`src/rtl/door_pkg.sv`:
```
// Shared motor-state encodings for the door plant and the opener benches.
package door_pkg;

  typedef enum logic [1:0] {
    MS_IDLE  = 2'b00,
    MS_UP    = 2'b01,
    MS_DOWN  = 2'b10,
    MS_FAULT = 2'b11
  } mstate_t;

  // Once faulted the motor stays faulted; u&d together is itself a fault.
  function automatic mstate_t next_mstate(input logic fault, input logic u, input logic d);
    if (fault || (u && d)) return MS_FAULT;
    if (u) return MS_UP;
    if (d) return MS_DOWN;
    return MS_IDLE;
  endfunction

endpackage

```
`src/rtl/step_timer.sv`:
```
// Modulo-MOD counter with clear/enable; tick marks the enabled cycle that completes a period.
module step_timer #(
  parameter int MOD = 4
) (
  input  logic clk,
  input  logic r_n,
  input  logic clr,
  input  logic en,
  output logic tick
);

  localparam int CW = (MOD > 1) ? $clog2(MOD) : 1;

  logic [CW-1:0] cnt_reg;
  logic [CW-1:0] base;

  // clr discards the old count but still lets this cycle count as the first of a new period
  assign base = clr ? '0 : cnt_reg;
  assign tick = en && (base == CW'(MOD - 1));

  always_ff @(posedge clk or negedge r_n) begin
    if (!r_n) begin
      cnt_reg <= '0;
    end else if (en) begin
      cnt_reg <= tick ? '0 : base + CW'(1);
    end else begin
      cnt_reg <= base;
    end
  end

endmodule

```
`src/rtl/door_plant.sv`:
```
// Behavioural garage-door plant: turns opener motor commands into position,
// limit switches and a sensor echo, with fault and stall detection.
module door_plant
  import door_pkg::*;
#(
  parameter int TRAVEL    = 8,
  parameter int PRESCALE  = 4,
  parameter int INIT_POS  = 0,
  parameter int STALL_LIM = 16,
  parameter int POS_W     = 4
) (
  input  logic             clk,
  input  logic             r_n,
  input  logic             u,
  input  logic             d,
  input  logic             obstruct,
  input  logic             jam,
  output logic             c,
  output logic             o,
  output logic             s,
  output logic [POS_W-1:0] pos,
  output logic [1:0]       mstate,
  output logic             fault,
  output logic             stall
);

  localparam logic [POS_W-1:0] TOP_POS  = POS_W'(TRAVEL);
  localparam logic [POS_W-1:0] INIT_VAL = POS_W'(INIT_POS);

  mstate_t          mstate_reg, mstate_next;
  logic [POS_W-1:0] pos_reg, pos_next;
  logic             c_reg, o_reg, s_reg, fault_reg, stall_reg;
  logic             driving, at_limit;
  logic             step_en, step_clr, step_tick;
  logic             stall_en, stall_tick;
  logic [1:0]       t_en, t_clr, t_tick;

  always_comb begin
    mstate_next = next_mstate(fault_reg, u, d);
    driving     = (mstate_next == MS_UP) || (mstate_next == MS_DOWN);
    at_limit    = ((mstate_next == MS_UP)   && (pos_reg == TOP_POS)) ||
                  ((mstate_next == MS_DOWN) && (pos_reg == '0));
    step_en     = driving && !jam && !at_limit;
    // A reversal restarts the partial step from scratch
    step_clr    = !step_en || (mstate_next != mstate_reg);
    stall_en    = driving && jam;
  end

  assign t_en  = {stall_en, step_en};
  assign t_clr = {!stall_en, step_clr};

  // Timer 0 paces position steps, timer 1 measures how long the motor pushes a jammed door
  generate
    for (genvar gi = 0; gi < 2; gi++) begin : g_timer
      step_timer #(
        .MOD((gi == 0) ? PRESCALE : STALL_LIM)
      ) u_timer (
        .clk  (clk),
        .r_n  (r_n),
        .clr  (t_clr[gi]),
        .en   (t_en[gi]),
        .tick (t_tick[gi])
      );
    end
  endgenerate

  assign step_tick  = t_tick[0];
  assign stall_tick = t_tick[1];

  always_comb begin
    pos_next = pos_reg;
    if (step_tick) begin
      pos_next = (mstate_next == MS_UP) ? pos_reg + POS_W'(1) : pos_reg - POS_W'(1);
    end
  end

  always_ff @(posedge clk or negedge r_n) begin
    if (!r_n) begin
      mstate_reg <= MS_IDLE;
      pos_reg    <= INIT_VAL;
      c_reg      <= (INIT_POS == 0);
      o_reg      <= (INIT_POS == TRAVEL);
      s_reg      <= 1'b0;
      fault_reg  <= 1'b0;
      stall_reg  <= 1'b0;
    end else begin
      mstate_reg <= mstate_next;
      pos_reg    <= pos_next;
      c_reg      <= (pos_next == '0);
      o_reg      <= (pos_next == TOP_POS);
      s_reg      <= obstruct;
      fault_reg  <= (mstate_next == MS_FAULT);
      stall_reg  <= stall_reg || stall_tick;
    end
  end

  assign pos    = pos_reg;
  assign mstate = mstate_reg;
  assign c      = c_reg;
  assign o      = o_reg;
  assign s      = s_reg;
  assign fault  = fault_reg;
  assign stall  = stall_reg;

endmodule

```
`config.mk`:
```
export PLATFORM = ihp-sg13g2
export DESIGN_NAME = door_plant
export DESIGN_NICKNAME = d
export VERILOG_FILES = /design/src/rtl/door_pkg.sv /design/src/rtl/step_timer.sv /design/src/rtl/door_plant.sv
export SDC_FILE = /design/constraint.sdc
export NUM_CORES = 1
export LEC_CHECK = 0
export BUFFER_PORTS_ARGS = -buffer_cell sg13g2_buf_2
export CAP_MARGIN = 20
export CORE_MARGIN = 20
export CORE_UTILIZATION = 35
export DETAILED_ROUTE_END_ITERATION = 10
export PLACE_DENSITY = 0.52
export SYNTH_ARGS = -nofsm -noshare
export SYNTH_HDL_FRONTEND = slang
export SYNTH_HIERARCHICAL = 1
export SYNTH_SLANG_ARGS = --single-unit
```
`constraint.sdc`:
```
create_clock -name clk -period 2.15 [get_ports clk]
set_input_delay 0.43 -clock clk [delete_from_list [all_inputs] [get_ports clk]]
set_output_delay 0.43 -clock clk [all_outputs]
set_load 0.02 [all_outputs]
```
==> summary.txt <==
Setup path
  – Setup Crit Path Kind: in2reg
  – Critical Path Max Stage Delay: 260 ps
  – CP endpoint kind: register
  – R2r setup slk: 400 ps
  – CP cell instances: buf_2 > nor2_2 > inv_2 > o21ai_1 > a22oi_1 > or4_1 > nand2b_2 > nor2_1 > nand4_1 > mux2_1 > xnor2_1
  – Worst EP required: 2220 ps
  – Worst setup SP type: input port
  – CP bufs+invs: 2
  – Slowest cell on crit path: nor2_1
  – Worst-path fanout max: 8
  – Family with the most delay on the worst path: simple AND/OR/NAND/NOR gates
  – Crit path DAT: between 1500 and 2000 ps

STA
  – Unrepaired setup endpoints after global routing: no
  – Minimum clock period: around 1800 ps
  – Setup TNS: 0 ps
  – Endpoints failing hold: 0
  – Endpoints failing setup: 0
  – F_max: about 0.56 GHz
  – Max-slew headroom: approximately 87%
  – Worst-Margin Slew: between 300 and 400 ps
  – Hold WS: roughly 320 ps
  – Max-fanout violation count: 0
  – Final Skew: ~5.3 ps
  – Crit share post-route: approximately 84%
  – Slew Viols, Final: 0
  – Worst Slack Setup Final: 349 ps

Power
  – Power Density: around 300 nW/um^2
  – Leak: ~160 nW
  – Internal power: 0.473 mW
  – Switch share: 15.0%
  – Total Power: 0.557 mW
  – Sw Pwr: 0.0833 mW
  – Comb pwr share: ~2.8%
  – Sequential Power Share: about three quarters
  – Clk pwr share: around 22%
  – VDD IR max: between 1000 and 1500 uV

Outcome
  – Status: finished, final reports clean

Clocking
  – CTS clk-pin slew, worst paths: approximately 50 ps
  – Clock tree root buffer cell: buf_2
  – Htree depth: 2
  – Post-CTS sizing: 0
  – CTS Hold Bufs: 0
  – CTS tree: built
  – Skew-Pair Late Insertion Delay: between 150 and 200 ps
  – Num CTS Buffers: 5
  – Sink Count: 17
  – Clk buf depth: 2
  – Post-CTS setup buffers: 0

Floorplanning
  – Initial core utilization: 37.7%
  – Die Width: 109 um
  – Core area: about 4400 um^2
  – Tapcells: 0
  – # IOs: 17
  – Number of placement rows: 17
  – Die span in y: 109 um
  – Area of the die: between 10000 and 15000 um^2

Final layout
  – Fillers: 271
  – Share of layout cells above drive strength 1: a little under a quarter
  – Core Util, Final: 42.5%
  – Synth-to-layout area growth: 12.9%
  – FF/Latch Area: between 800 and 900 um^2
  – Ant. Diodes: 0
  – Area of the multi-input gates: roughly 730 um^2
  – Nets@finish: around 130
  – Largest register FFs: 6

Synthesis
  – Most common library cells after synthesis: dfrbpq_1, nor2_1, xnor2_1
  – Prevailing post-synth register cell: dfrbpq_1
  – Most common cell in the synthesized netlist: dfrbpq_1
  – Synth cell types: 27
  – Post-synthesis sequential area ratio: around half
  – Compound-cell area share of the yosys netlist: 6.81%
  – Post-synthesis mux area share: 4.40%
  – #FFs+latches synth: 17
  – Fraction of synthesized cell area in xor and xnor cells: around 9.7%
  – Syn nets: about 100
  – Synth Cell Area: 1650 um^2
  – Largest family of logic cells by synthesized area: simple AND/OR/NAND/NOR gates
  – Area leader, netlist: dfrbpq_1
  – Simple-gate share of the synthesized area: 23.5%
  – Syn Area/Cell: 17.9 um^2
  – Area contributors post-synth: dfrbpq_1, xnor2_1, mux2_1, xor2_1, nor2_1
  – Post-Synthesis Cells: 92
  – YS warnings: 5
  – Synth top area share: about half

Run
  – Max-cap viol count: 0

Route
  – TritonRoute pass-1 iters: 4
  – DRT iter0 DRCs: around 60
  – Drt wl/cell: 22.7 um
  – Drc violations: 0
  – Final ANT Viol Nets: 0
  – Via count: between 600 and 700
  – Vias per cell: about 5.5
  – Routed WL: 2.77 mm

GRT
  – Pin count of the biggest net entering global routing: 9
  – GRT overflow: 0
  – Antenna violations before repair: 0
  – Vias in the first global route: approximately 730
  – GRT Total Usage: under 10%
  – First-pass GRT wire length: approximately 4.7 mm

Place
  – Pre-CTS setup slack: between 150 and 200 ps
  – Post-DP HPWL: between 2 and 2.5 mm
  – Port Buf Inserts: 16
  – Placer Congestion: 0.498

Hold path
  – Worst hold path type: reg2reg
[through the flow]
| step | area [um^2] | instances |
|---|---|---|
| 3_5_place_dp | 1800 | 114 |
| 5_1_grt | 1860 | 122 |
| 6_report | 1860 | 122 |
| 3_3_place_gp | 1800 | 114 |
| 4_1_cts | 1860 | 122 |
| 2_1_floorplan | 1650 | 92 |
[worst reg2reg max path, delay by kind of cell (launching register included)]
kind | cells | stage delay (ps)
xor gates and xnor gates | 1 | 90
buffers and inverters | 1 | 130
muxes | 1 | 150
DFF | 1 | 220
and+or+nand+nor | 6 | 970
AOI/OAI and AO/OA | 1 | 70
[cells by family (layout without fill, tap and decap cells)]
logic type / after synthesis / in the layout
xor gates and xnor gates: 11 / 11
muxes: 4 / 4
DFF: 17 / 17
and+or+nand+nor: 41 / 41
buffers and inverters: 8 / 38
AOI/OAI and AO/OA: 11 / 11
[layout make-up]
type / instances / area share [%]
Multi-Input combinational cell: 67 / 39.3
Clock inverter: 3 / 0.876
Sequential cell: 17 / 44.7
Timing Repair Buffer: 23 / 10.5
Inverter: 7 / 2.14
Clock buffer: 5 / 2.43
[final timing paths]
check / startpoint / to / cells after the start
worst max-delay path: d / pos[3] / 11
worst min-delay path: stall / stall / 1
worst max register to register: fault / pos[3] / 10
worst min register to register: stall / stall / 1
max in group asynchronous: r_n / g_timer[1].u_timer/cnt_reg[0] / 2
min in group asynchronous: r_n / pos[0] / 1
[metal layers]
metal	wire length (um)	vias to the layer above	track usage (%)
Metal1	-	380	-
Metal2	1530	291	9.49
Metal3	1230	4	5.70
Metal4	13	0	0
Metal5	0	-	0
[power groups by stage]
stage	logic [mW]	clock network (mW)	registers (mW)
floorplan	0.00767	0	0.425
global placement	0.0157	0	0.424
detailed placement	0.0158	0	0.424
CTS	0.0159	0.132	0.416
global route	0.0172	0.146	0.415
finish	0.0155	0.124	0.417
[layout by cell type, fill, tap and decap left out, types with 3 or more instances in the layout]
cell      count
nor2_1        7
buf_1         7
buf_2        21
nor2b_1       4
nand2_1       6
inv_1         9
xor2_1        4
a22oi_1       3
a21oi_1       3
nand2b_1      3
dfrbpq_1     17
nor3_1        3
mux2_1        4
nand3_1       3
xnor2_1       7
o21ai_1       3
Power figures use the tool's default switching activity.
